### config.mk
export PLATFORM = asap7
export DESIGN_NAME = shift_add_multiplier
export DESIGN_NICKNAME = d
export VERILOG_FILES = /design/src/rtl/shift_add_multiplier_pkg.sv /design/src/rtl/shift_add_multiplier_dff.sv /design/src/rtl/shift_add_multiplier_sign_magnitude.sv /design/src/rtl/shift_add_multiplier.sv
export SDC_FILE = /design/constraint.sdc
export NUM_CORES = 1
export LEC_CHECK = 0
export ABC_CLOCK_PERIOD_IN_PS = 430
export BUFFER_PORTS_ARGS = -buffer_cell BUFx2_ASAP7_75t_R
export CORE_MARGIN = 3
export CORE_UTILIZATION = 40
export CORNER = TC
export CTS_CLUSTER_DIAMETER = 25
export DETAILED_ROUTE_END_ITERATION = 10
export GPL_ROUTABILITY_DRIVEN = 0
export PLACE_DENSITY = 0.66
export SLEW_MARGIN = 20
export SYNTH_ARGS = -nofsm -noshare
export SYNTH_HDL_FRONTEND = slang
export SYNTH_SLANG_ARGS = --single-unit
### constraint.sdc
# times in ps, capacitances in fF
create_clock -name clk -period 430 [get_ports clk]
set_clock_uncertainty 20 [all_clocks]
set_input_delay 21.5 -clock clk [delete_from_list [all_inputs] [get_ports clk]]
set_output_delay 21.5 -clock clk [all_outputs]
set_load 1 [all_outputs]
### src/rtl/shift_add_multiplier_pkg.sv
// Shared definitions for the sequential shift-and-add multiplier:
// state encoding and an elaboration-time ceil(log2) helper.
package shift_add_multiplier_pkg;

  typedef enum logic [1:0] {
    IDLE = 2'b00,
    WORK = 2'b01,
    DONE = 2'b10
  } state_e;

  function automatic int clog2(input int value);
    int r;
    r = 0;
    for (int i = 0; i < 32; i++) begin
      if ((32'sd1 << r) < value) r = r + 1;
    end
    return r;
  endfunction

endpackage

### src/rtl/shift_add_multiplier_dff.sv
// Parametrised N-bit register with load enable and asynchronous active-low reset to zero.
module shift_add_multiplier_dff #(
  parameter int N = 1
) (
  input  logic         clk,
  input  logic         rst_n,
  input  logic         en,
  input  logic [N-1:0] d,
  output logic [N-1:0] q
);

  always_ff @(posedge clk or negedge rst_n) begin
    if (!rst_n) begin
      q <= '0;
    end else if (en) begin
      q <= d;
    end
  end

endmodule

### src/rtl/shift_add_multiplier_sign_magnitude.sv
// Converts a WIDTH-bit operand into its unsigned magnitude and a sign bit;
// in unsigned mode the raw value passes through with sign 0.
module shift_add_multiplier_sign_magnitude #(
  parameter int WIDTH = 8
) (
  input  logic [WIDTH-1:0] value,
  input  logic             signed_mode,
  output logic [WIDTH-1:0] magnitude,
  output logic             negative
);

  // The most negative value negates to itself, which is its correct unsigned magnitude.
  always_comb begin
    negative = signed_mode & value[WIDTH-1];
    if (negative) begin
      magnitude = (~value) + {{(WIDTH-1){1'b0}}, 1'b1};
    end else begin
      magnitude = value;
    end
  end

endmodule

### src/rtl/shift_add_multiplier.sv
// Sequential shift-and-add multiplier with signed/unsigned mode, optional early
// termination and a four-phase start/done handshake. All outputs are registered.
module shift_add_multiplier
  import shift_add_multiplier_pkg::*;
#(
  parameter int WIDTH      = 8,
  parameter int EARLY_TERM = 1
) (
  input  logic               clk,
  input  logic               rst_n,
  input  logic               start,
  input  logic               signed_mode,
  input  logic [WIDTH-1:0]   multiplicand,
  input  logic [WIDTH-1:0]   multiplier,
  output logic [2*WIDTH-1:0] product,
  output logic               busy,
  output logic               done
);

  localparam int CW = clog2(WIDTH) + 1;
  localparam int PW = 2 * WIDTH;

  logic [1:0]       state_d,   state_q;
  logic [PW-1:0]    mcand_d,   mcand_q;
  logic [WIDTH-1:0] mplier_d,  mplier_q;
  logic [PW-1:0]    acc_d,     acc_q;
  logic [CW-1:0]    cnt_d,     cnt_q;
  logic             sign_d,    sign_q;
  logic [PW-1:0]    product_d, product_q;
  logic             busy_d,    busy_q;
  logic             done_d,    done_q;

  logic [WIDTH-1:0] mag_a_s, mag_b_s;
  logic             neg_a_s, neg_b_s;
  logic [PW-1:0]    acc_nxt_s;
  logic [WIDTH-1:0] mplier_sh_s;
  logic             last_s;

  shift_add_multiplier_sign_magnitude #(.WIDTH(WIDTH)) u_sm_a (
    .value       (multiplicand),
    .signed_mode (signed_mode),
    .magnitude   (mag_a_s),
    .negative    (neg_a_s)
  );

  shift_add_multiplier_sign_magnitude #(.WIDTH(WIDTH)) u_sm_b (
    .value       (multiplier),
    .signed_mode (signed_mode),
    .magnitude   (mag_b_s),
    .negative    (neg_b_s)
  );

  // Next-state and datapath update for one clock.
  always_comb begin
    state_d   = state_q;
    mcand_d   = mcand_q;
    mplier_d  = mplier_q;
    acc_d     = acc_q;
    cnt_d     = cnt_q;
    sign_d    = sign_q;
    product_d = product_q;
    busy_d    = busy_q;
    done_d    = done_q;

    acc_nxt_s   = mplier_q[0] ? (acc_q + mcand_q) : acc_q;
    mplier_sh_s = mplier_q >> 1;
    last_s      = (cnt_q == CW'(WIDTH - 1)) ||
                  ((EARLY_TERM != 0) && (mplier_sh_s == '0));

    case (state_q)
      IDLE: begin
        if (start) begin
          mcand_d  = {{WIDTH{1'b0}}, mag_a_s};
          mplier_d = mag_b_s;
          acc_d    = '0;
          cnt_d    = '0;
          sign_d   = neg_a_s ^ neg_b_s;
          state_d  = WORK;
          busy_d   = 1'b1;
          done_d   = 1'b0;
        end else begin
          busy_d = 1'b0;
          done_d = 1'b0;
        end
      end
      WORK: begin
        acc_d    = acc_nxt_s;
        mcand_d  = mcand_q << 1;
        mplier_d = mplier_sh_s;
        cnt_d    = cnt_q + CW'(1);
        if (last_s) begin
          product_d = sign_q ? (-acc_nxt_s) : acc_nxt_s;
          state_d   = DONE;
          busy_d    = 1'b0;
          done_d    = 1'b1;
        end else begin
          busy_d = 1'b1;
          done_d = 1'b0;
        end
      end
      DONE: begin
        // Product is kept after leaving DONE until the next completion.
        if (!start) begin
          state_d = IDLE;
          done_d  = 1'b0;
        end else begin
          done_d  = 1'b1;
        end
      end
      default: begin
        state_d = IDLE;
        busy_d  = 1'b0;
        done_d  = 1'b0;
      end
    endcase
  end

  shift_add_multiplier_dff #(.N(2))     u_state_r   (.clk(clk), .rst_n(rst_n), .en(1'b1), .d(state_d),   .q(state_q));
  shift_add_multiplier_dff #(.N(PW))    u_mcand_r   (.clk(clk), .rst_n(rst_n), .en(1'b1), .d(mcand_d),   .q(mcand_q));
  shift_add_multiplier_dff #(.N(WIDTH)) u_mplier_r  (.clk(clk), .rst_n(rst_n), .en(1'b1), .d(mplier_d),  .q(mplier_q));
  shift_add_multiplier_dff #(.N(PW))    u_acc_r     (.clk(clk), .rst_n(rst_n), .en(1'b1), .d(acc_d),     .q(acc_q));
  shift_add_multiplier_dff #(.N(CW))    u_cnt_r     (.clk(clk), .rst_n(rst_n), .en(1'b1), .d(cnt_d),     .q(cnt_q));
  shift_add_multiplier_dff #(.N(1))     u_sign_r    (.clk(clk), .rst_n(rst_n), .en(1'b1), .d(sign_d),    .q(sign_q));
  shift_add_multiplier_dff #(.N(PW))    u_product_r (.clk(clk), .rst_n(rst_n), .en(1'b1), .d(product_d), .q(product_q));
  shift_add_multiplier_dff #(.N(1))     u_busy_r    (.clk(clk), .rst_n(rst_n), .en(1'b1), .d(busy_d),    .q(busy_q));
  shift_add_multiplier_dff #(.N(1))     u_done_r    (.clk(clk), .rst_n(rst_n), .en(1'b1), .d(done_d),    .q(done_q));

  assign product = product_q;
  assign busy    = busy_q;
  assign done    = done_q;

endmodule

==> run_results.csv, run 1 <==
group,metric,value,unit
floorplanning,fp-row-count,49,
timing,clock.fmax,2160,MHz
place,io_buffers,37,
synthesis,syn_area,74.7,sq um
power,p_leak,0.0699,uW
place,dpl.hpwl,1320,um
timing,worst_slack,-33.6,ps
worst_setup_path,cp.arrival,493,ps
flow_run,cap_violations,0,
worst_setup_path,cp.required,459,ps
layout,drive_gt1_share,44.7,%
global_route,grt_pass1_wl,2690,um
synthesis,synthCells,537,
clock_network,clkTransAtPathRegs,23,ps
synthesis,synth_top_area_share,33.0,%
worst_setup_path,endpoint_kind,"flip-flop",
drt,route.m4.wl,173,um
drt,wl,1710,um
drt,dr_wl_m3,911,um
synthesis,synthArstFlopShare,100,%
floorplanning,design.die.area,387,sq um
drt,ant_nets,0,
outcome,violations,"setup timing",
worst_setup_path,worstSetupPathType,"flip-flop to flip-flop",
synthesis,synth_warnings,1,
drt,num_vias,5897,
synthesis,ys_seq_area_share,33.0,%
drt,drc,0,
worst_setup_path,timing.rr.end,"u_product_r.q[15]$_DFFE_PN0P_",
synthesis,synth_area_leaders,"DFFASRHQNx1 33%, XNOR2x2 5.6%, OAI22x1 4.1%, XOR2x2 4.1%, AO21x1 3.6%",
synthesis,synth.largest_area_cell,"DFFASRHQNx1",
clock_network,clock-sinks,65,
worst_setup_path,r2r-start,"u_mcand_r.q[0]$_DFFE_PN0P_",
synthesis,synth_cell_types,41,
worst_setup_path,cp_slowest_cell,"DFFASRHQNx1",
floorplanning,die_w,19.7,um
drt,viasPerCell,7.09,
drt,drtPass1Iterations,4,
layout,final_cell_mix,"81 x BUFx3, 73 x BUFx2, 65 x DFFASRHQNx1, 65 x TIEHIx1, 55 x INVx1",
worst_setup_path,critPathTopFamily,"simple AND/OR/NAND/NOR gates",
layout,fillers,924,
drt,highest_layer,"M5",
worst_setup_path,crit_fanout,3,
timing,layout_min_cycle_time,464,ps
timing,max-slew-margin-rel,40.3,%
timing,fin_crit_sh,108,%
synthesis,ys.flop_type,"DFFASRHQNx1",
clock_network,root_buffer,"BUFx4",
worst_setup_path,r2r_slack,-34,ps
clock_network,clk_path_buf_depth,2,
floorplanning,initial_core_util,41.5,%
clock_network,cts_tree,"done",
power,p_per_area,15900,nW/um^2
worst_setup_path,crit_path_start,"u_mcand_r.q[0]$_DFFE_PN0P_",
global_route,grt_pass1_vias,5493,
layout,layout.nets,750,
layout,syn_to_final_growth,23.5,%
worst_setup_path,endpoint,"u_product_r.q[15]$_DFFE_PN0P_",
drt,wl_m2,589,um
clock_network,htree_levels,3,
clock_network,clock_latency,66,ps
worst_setup_path,critPathBufInv,2,
power,vdd_drop_max,3960,uV
global_route,grt_max_degree,41,
synthesis,ys_ff_latch,65,
drt,wire_per_inst,2.06,um
min_path,hold_class,"primary input to async pin",
floorplanning,core_area,180,sq um
timing,hold_viol,0,
global_route,grt_usage,5.29,%
floorplanning,die_h,19.7,um
timing,rsz0062_at_grt,"true",
layout,multiInputGateArea,44.8,sq um
timing,tightest_slew,191,ps
timing,finalSetupViolations,9,
worst_setup_path,cp-start-kind,"flip-flop",
layout,final_common_cell,"BUFx3",
worst_setup_path,crit_top_cell,"BUFx3",
worst_setup_path,crit_cells,13,
worst_setup_path,crit_chain,"NOR2x1 -> FAx1 -> MAJx2 -> OA221x2 -> BUFx3 -> OR3x1 -> AO21x1 -> XNOR2x2 -> BUFx3 -> AND4x1 -> AND3x1 -> AND5x1 -> OR4x1",
worst_setup_path,critPathMaxStageDelay,67,ps
timing,hold_slack,0.802,ps
global_route,overflow,0,
timing,slew_viol_final,0,
worst_setup_path,rr_worst_depth,13,
layout,diodes,0,
clock_network,cts_buffers,9,
drt,dr.first_iter.drc_count,126,
place,pre_cts_ws,-44.2,ps
synthesis,avgSynthCellArea,0.139,sq um
outcome,status,"complete, but fails checks",
layout,seqCellArea,24.6,sq um
floorplanning,num_io_pins,38,
worst reg2reg max path, stage delays in order (launching register included):
cell         delay (ps)
DFFASRHQNx1          67
NOR2x1               24
FAx1                 26
MAJx2                36
OA221x2              37
BUFx3                21
OR3x1                29
AO21x1               23
XNOR2x2              32
BUFx3                18
AND4x1               28
AND3x1               29
AND5x1               40
OR4x1                18
registers in the layout (all words and copies together), names as in the netlist:
name and cells:
u_acc_r.q 16, u_busy_r.q 1, u_cnt_r.q 4, u_done_r.q 1
u_mcand_r.q 16, u_mplier_r.q 8, u_product_r.q 16, u_sign_r.q 1
u_state_r.q 2
layout make-up:
| type | count | share of cell area [%] |
|---|---|---|
| Multi-Input combinational cell | 376 | 48.5 |
| Inverter | 55 | 2.61 |
| Tie cell | 65 | 3.08 |
| Clock buffer | 13 | 1.71 |
| Sequential cell | 65 | 26.7 |
| Tap cell | 98 | 3.10 |
| Timing Repair Buffer | 157 | 14.0 |
| Clock inverter | 3 | 0.269 |
repair_timing:
action / in CTS / in global routing
gates resized for setup: 1 / 3
endpoints found under the setup margin: 8 / 9
hold buffers: 30 / 5
pin swaps: 19 / 13
endpoints found under the hold margin: 59 / 6
setup buffers: 6 / 4
gates cloned: 1 / 0
how the worst min path moves through the flow:
stage                    start                            end  slack, ps  cells after the start
4_1_cts          multiplier[5]    u_mplier_r.q[5]$_DFFE_PN0P_       0.01                      5
5_1_grt        multiplicand[6]     u_mcand_r.q[6]$_DFFE_PN0P_        0.5                      5
3_3_place_gp   multiplicand[0]     u_mcand_r.q[0]$_DFFE_PN0P_         36                      2
3_5_place_dp   multiplicand[0]     u_mcand_r.q[0]$_DFFE_PN0P_         36                      2
6_report                 rst_n  u_product_r.q[12]$_DFFE_PN0P_        0.8                      5
2_1_floorplan            rst_n       u_acc_r.q[0]$_DFFE_PN0P_        -20                      0
cell families after synthesis:
kind of cell / count (synthesis) / synth area share, %
simple gates: 167 / 21.5
compound gates: 156 / 26.8
buf+inv: 96 / 7.55
flops: 65 / 33.0
xor+xnor: 46 / 9.89
fa+ha+maj: 6 / 1.15
other cells: 1 / 0.0585
power breakdown:
group / switching, uW / internal, uW
sequential: 64.9 / 264
combinational: 494 / 509
clock: 68.9 / 69.9
total: 627 / 843
metal layers:
| metal | vias up | track usage [%] |
|---|---|---|
| M7 | - | 0 |
| M6 | 0 | 0 |
| M5 | 0 | 1.21 |
| M4 | 41 | 2.45 |
| M3 | 308 | 11.4 |
| M2 | 3308 | 10.4 |
| M1 | 2240 | - |
synth_stat cells (all sizes together) (9+ instances only):
master / instances
OAI22: 21
XOR2: 19
OA211: 13
OR3: 17
OR2: 19
AND2: 26
OAI21: 12
AND4: 10
OA21: 20
AND3: 22
NAND2: 25
BUF: 41
INV: 55
AOI21: 9
AO32: 10
OA222: 10
NOR2: 15
AO21: 31
OR4: 11
DFFASRHQN: 65
XNOR2: 27
through the flow:
step | total power, uW | util, % | setup TNS (ps) | std cells | cell area, sq um
after floorplan | 1100 | - | -347 | 601 | 77.5
after global placement | 1290 | 48.1 | -241 | 770 | 86.6
after detailed placement | 1300 | 48.1 | -300 | 770 | 86.6
after CTS | 1460 | 50.7 | -234 | 823 | 91.2
after global routing | 1530 | 51.2 | -341 | 832 | 92.2
final | 1470 | 51.2 | -231 | 832 | 92.2
Note: power is estimated with default switching activity, not from simulation.
==> run 2, diff against run 1 <==
--- a/config.mk
+++ b/config.mk
@@ -10,6 +10,7 @@
 export CORE_MARGIN = 3
 export CORE_UTILIZATION = 40
 export CORNER = TC
+export CTS_BUF_LIST = BUFx2_ASAP7_75t_R
 export CTS_CLUSTER_DIAMETER = 25
 export DETAILED_ROUTE_END_ITERATION = 10
 export GPL_ROUTABILITY_DRIVEN = 0
==> run_results.csv, run 2 (synthesis gave the netlist of run 1 again) <==
group,metric,value,unit
floorplanning,num_io_pins,38,
layout,syn_to_final_growth,24.2,%
power,p_per_area,15600,nW/um^2
layout,diodes,0,
place,dpl.hpwl,1320,um
timing,finalSetupViolations,9,
place,place_area,86.6,sq um
layout,fillers,930,
worst_setup_path,endpoint_kind,"flip-flop",
floorplanning,design.die.area,387,sq um
worst_setup_path,cp.required,461,ps
clock_network,clk_path_buf_depth,2,
global_route,overflow,0,
clock_network,clock_latency,67,ps
power,vdd_drop_max,4050,uV
layout,utilization,51.6,%
drt,ant_nets,0,
floorplanning,die_w,19.7,um
timing,fin_crit_sh,109,%
global_route,grt_max_degree,41,
global_route,grt_pass1_wl,2710,um
clock_network,clock-sinks,65,
worst_setup_path,crit_fanout,3,
floorplanning,fp-row-count,49,
floorplanning,initial_core_util,41.5,%
flow_run,cap_violations,0,
global_route,grt_usage,5.33,%
clock_network,root_buffer,"BUFx2",
worst_setup_path,cp.arrival,498,ps
drt,drtPass1Iterations,2,
drt,wl,1720,um
layout,final_cell_mix,"91 x BUFx2, 86 x BUFx3, 65 x DFFASRHQNx1, 65 x TIEHIx1, 55 x INVx1",
timing,layout_min_cycle_time,467,ps
timing,max-slew-margin-rel,38.6,%
layout,layout.nets,765,
global_route,grt_pass1_vias,5547,
timing,hold_viol,0,
power,p_leak,0.0704,uW
clock_network,cts_buffers,9,
outcome,violations,"setup timing",
clock_network,clkTransAtPathRegs,36,ps
floorplanning,die_h,19.7,um
place,io_buffers,37,
drt,viasPerCell,7.02,
worst_setup_path,worstSetupPathType,"flip-flop to flip-flop",
drt,wire_per_inst,2.03,um
layout,drive_gt1_share,45.8,%
clock_network,cts_tree,"done",
layout,fin_area,92.8,sq um
timing,worst_slack,-37.0,ps
layout,top_regs,"u_acc_r.q (16), u_mcand_r.q (16), u_product_r.q (16)",
clock_network,htree_levels,3,
timing,clock.fmax,2140,MHz
drt,drc,0,
drt,num_vias,5945,
outcome,status,"complete, but fails checks",
drt,dr.first_iter.drc_count,104,
timing,tightest_slew,197,ps
min_path,hold_class,"primary input to flip-flop",
timing,rsz0062_at_grt,"true",
timing,slew_viol_final,0,
worst_setup_path,cp-start-kind,"flip-flop",
layout,final_common_cell,"BUFx2",
floorplanning,core_area,180,sq um
## run 2: cell types whose count changed in the layout (fill, tap and decap cells not counted), sizes merged
| cell | change |
|---|---|
| BUF | +12 |
| INV | +3 |
## run 2: stage by stage
| stage | hold slack, ps | std cells | total power, uW | TNS, ps | worst slack, ps |
|---|---|---|---|---|---|
| detailed placement | 36.1 | 770 | 1300 | -300 | -44.2 |
| finish | 6.71 | 847 | 1450 | -253 | -37.0 |
| floorplan | -19.7 | 601 | 1100 | -347 | -51.0 |
| CTS | 1.12 | 834 | 1420 | -268 | -39.1 |
| global route | 0.534 | 847 | 1500 | -367 | -48.5 |
| global placement | 35.8 | 770 | 1290 | -241 | -36.0 |
## run 2: layout make-up
type	count	area, sq um	area share (%)
timing repair buffer	172	14.2	15.3
clock buffer	10	0.729	0.785
multi-input combinational	376	44.8	48.2
clock inverter	6	0.423	0.456
inverter	55	2.41	2.59
tap	98	2.86	3.08
tie	65	2.84	3.06
sequential	65	24.6	26.5
## run 2: per-layer routing
metal / up-vias / GRT usage (%) / wire (um)
M1: 2270 / - / -
M2: 3338 / 10.5 / 596
M3: 297 / 11.5 / 917
M4: 40 / 2.45 / 172
M5: 0 / 1.18 / 36
M6: 0 / 0 / 0
M7: - / 0 / 0
## run 2: power breakdown
| group | switching, uW | internal, uW | leakage (uW) |
|---|---|---|---|
| registers | 64.9 | 263 | 0.0105 |
| clock network | 68.8 | 28.1 | 0.00112 |
| logic | 497 | 525 | 0.0588 |
## run 2: what timing repair did
action | CTS | global route
resized for setup | 1 | 5
endpoints found under the hold margin | 60 | 4
pin swaps | 17 | 13
hold buffers | 41 | 3
endpoints found under the setup margin | 8 | 10
gates cloned | 1 | 0
setup buffers | 6 | 10
## run 2: final timing paths
kind                                              from                             to  slack (ps)  cells past startpoint
setup / recovery            u_mcand_r.q[0]$_DFFE_PN0P_  u_product_r.q[15]$_DFFE_PN0P_         -37                     13
hold / removal                           multiplier[3]    u_mplier_r.q[3]$_DFFE_PN0P_           7                      6
setup reg to reg            u_mcand_r.q[0]$_DFFE_PN0P_  u_product_r.q[15]$_DFFE_PN0P_         -37                     13
hold reg to reg            u_mcand_r.q[11]$_DFFE_PN0P_    u_mcand_r.q[12]$_DFFE_PN0P_          41                      1
max in group asynchronous                        rst_n       u_acc_r.q[4]$_DFFE_PN0P_         315                      5
min in group asynchronous                        rst_n  u_product_r.q[12]$_DFFE_PN0P_          12                      6
## run 2: critical path, cell delays in order (launching register included)
cell         delay (ps)
DFFASRHQNx1          70
NOR2x1               24
FAx1                 25
MAJx2                36
OA221x2              37
BUFx3                21
OR3x1                29
AO21x1               23
XNOR2x2              32
BUFx3                18
AND4x1               28
AND3x1               29
AND5x1               40
OR4x1                18
==> run 3, diff against run 2 <==
--- a/config.mk
+++ b/config.mk
@@ -6,15 +6,17 @@
 export NUM_CORES = 1
 export LEC_CHECK = 0
 export ABC_CLOCK_PERIOD_IN_PS = 430
-export BUFFER_PORTS_ARGS = -buffer_cell BUFx2_ASAP7_75t_R
+export CELL_PAD_IN_SITES_DETAIL_PLACEMENT = 1
+export CELL_PAD_IN_SITES_GLOBAL_PLACEMENT = 1
 export CORE_MARGIN = 3
 export CORE_UTILIZATION = 40
 export CORNER = TC
 export CTS_BUF_LIST = BUFx2_ASAP7_75t_R
 export CTS_CLUSTER_DIAMETER = 25
 export DETAILED_ROUTE_END_ITERATION = 10
+export DONT_BUFFER_PORTS = 1
 export GPL_ROUTABILITY_DRIVEN = 0
-export PLACE_DENSITY = 0.66
+export PLACE_DENSITY = 0.74
 export SLEW_MARGIN = 20
 export SYNTH_ARGS = -nofsm -noshare
 export SYNTH_HDL_FRONTEND = slang
==> run_results.csv, run 3 (synthesis gave the netlist of run 1 again) <==
group,metric,value,unit
layout,utilization,51.0,%
power,pwr-share-clk,6.9,%
worst_setup_path,rr_worst_depth,13,
layout,final_common_cell,"BUFx3",
layout,syn_to_final_growth,23.0,%
worst_setup_path,worstSetupPathType,"flip-flop to flip-flop",
drt,dr.first_iter.drc_count,171,
global_route,grt_pass1_vias,5796,
timing,clock.fmax,2090,MHz
drt,wl,1940,um
floorplanning,num_io_pins,38,
drt,drtPass1Iterations,4,
floorplanning,die_h,19.7,um
layout,diodes,0,
drt,drc,0,
power,p_leak,0.0700,uW
clock_network,clock-sinks,65,
power,netSwitchingPower,648,uW
power,p_per_area,16100,nW/um^2
clock_network,root_buffer,"BUFx2",
worst_setup_path,r2r-start,"u_mcand_r.q[0]$_DFFE_PN0P_",
power,seqPwrFrac,21.8,%
clock_network,cts_tree,"done",
global_route,grt_max_degree,66,
global_route,grt_usage,5.99,%
power,power,1480,uW
floorplanning,fp-row-count,49,
worst_setup_path,timing.rr.end,"u_product_r.q[12]$_DFFE_PN0P_",
timing,max-slew-margin-rel,43.4,%
layout,layout.nets,749,
drt,viasPerCell,7.24,
floorplanning,initial_core_util,41.5,%
floorplanning,core_area,180,sq um
worst_setup_path,cp-start-kind,"flip-flop",
outcome,violations,"setup timing",
global_route,grt_pass1_wl,3020,um
power,p_int,831,uW
place,io_buffers,0,
worst_setup_path,crit_fanout,4,
min_path,hold_class,"primary input to flip-flop",
clock_network,htree_levels,3,
timing,worst_slack,-49.1,ps
power,vdd_drop_max,3970,uV
clock_network,cts_buffers,9,
power,swShare,43.8,%
global_route,overflow,0,
layout,fin_area,91.9,sq um
clock_network,clock_latency,66,ps
floorplanning,design.die.area,387,sq um
layout,drive_gt1_share,44.3,%
drt,wire_per_inst,2.33,um
worst_setup_path,endpoint_kind,"flip-flop",
layout,final_cell_mix,"83 x BUFx3, 76 x BUFx2, 65 x DFFASRHQNx1, 65 x TIEHIx1, 55 x INVx1",
flow_run,cap_violations,0,
timing,hold_viol,0,
timing,rsz0062_at_grt,"true",
timing,slew_viol_final,0,
timing,finalSetupViolations,9,
floorplanning,die_w,19.7,um
timing,fin_crit_sh,111,%
drt,num_vias,6017,
place,dpl.hpwl,1410,um
timing,tightest_slew,181,ps
clock_network,clk_path_buf_depth,2,
worst_setup_path,cp.arrival,508,ps
place,place_area,84.0,sq um
power,p_comb_share,71.3,%
timing,layout_min_cycle_time,479,ps
drt,ant_nets,0,
worst_setup_path,r2r_slack,-49,ps
worst_setup_path,cp.required,459,ps
layout,top_regs,"u_acc_r.q (16), u_mcand_r.q (16), u_product_r.q (16)",
worst_setup_path,endpoint,"u_product_r.q[12]$_DFFE_PN0P_",
worst_setup_path,crit_path_start,"u_mcand_r.q[0]$_DFFE_PN0P_",
clock_network,clkTransAtPathRegs,38,ps
outcome,status,"complete, but fails checks",
-- run 3: cell count changes in the layout (fill, tap and decap cells not counted), moves of 2 or more --
cell / previous run / this run
BUFx2: 91 / 76
BUFx3: 86 / 83
BUFx8: 0 / 2
INVx2: 3 / 0
INVx4: 2 / 0
INVx5: 0 / 2
-- run 3: critical path, cell delays in order, from the launching register on --
cell	delay, ps
DFFASRHQNx1	71
NOR2x1	24
FAx1	29
MAJx2	40
OA221x2	39
OR3x2	42
BUFx6f	21
OA21x2	23
OR4x1	39
AND2x2	25
BUFx3	20
AO21x1	23
NAND3x1	14
OA211x2	28
-- run 3: through the flow --
step / hold WS, ps / worst slack (ps) / std cells / TNS, ps
6_report: 8.05 / -49.1 / 831 / -357
5_1_grt: 2.45 / -61.3 / 831 / -476
4_1_cts: 0.0231 / -44.0 / 820 / -314
3_5_place_dp: -14.3 / -41.7 / 734 / -268
3_3_place_gp: -14.6 / -32.2 / 734 / -208
2_1_floorplan: -19.7 / -51.0 / 601 / -347
-- run 3: how the worst min path moves through the flow --
stage,cells past startpoint,start,slack [ps],end
floorplan,0,rst_n,-20,u_acc_r.q[0]$_DFFE_PN0P_
global placement,0,rst_n,-15,u_acc_r.q[9]$_DFFE_PN0P_
detailed placement,0,rst_n,-14,u_acc_r.q[10]$_DFFE_PN0P_
CTS,6,multiplier[3],0.02,u_mplier_r.q[3]$_DFFE_PN0P_
global route,5,multiplicand[7],2,u_sign_r.q$_DFFE_PN0P_
finish,6,multiplier[2],8,u_mplier_r.q[2]$_DFFE_PN0P_
-- run 3: cell type report --
class / instances / area [sq um]
Fill cell: 1237 / 88.2
Multi-Input combinational cell: 376 / 44.5
Sequential cell: 65 / 24.6
Timing Repair Buffer: 156 / 13.4
Tap cell: 98 / 2.86
Tie cell: 65 / 2.84
Inverter: 55 / 2.41
Clock buffer: 12 / 0.875
Clock inverter: 4 / 0.350
-- run 3: layer usage --
layer  share of wire [%]  routed length, um  track usage [%]
M2                    34                661             11.5
M3                    56               1090             13.9
M4                   7.9                152             2.30
M5                   1.8                 35            0.913
M6                     0                  0                0
M7                     0                  0                0
-- run 3: repair_timing --
action,in CTS,in global routing
setup buffers,6,10
pin swaps,12,9
hold buffers,63,3
hold endpoints to repair,87,10
setup endpoints to repair,9,14
cloned,1,0
-- run 3: power by group through the flow --
stage	Combinational [uW]	Clock (uW)	Sequential, uW
3_3_place_gp	949	0	326
5_1_grt	1100	109	327
3_5_place_dp	963	0	328
2_1_floorplan	791	0	308
6_report	1050	102	322
4_1_cts	1030	104	322
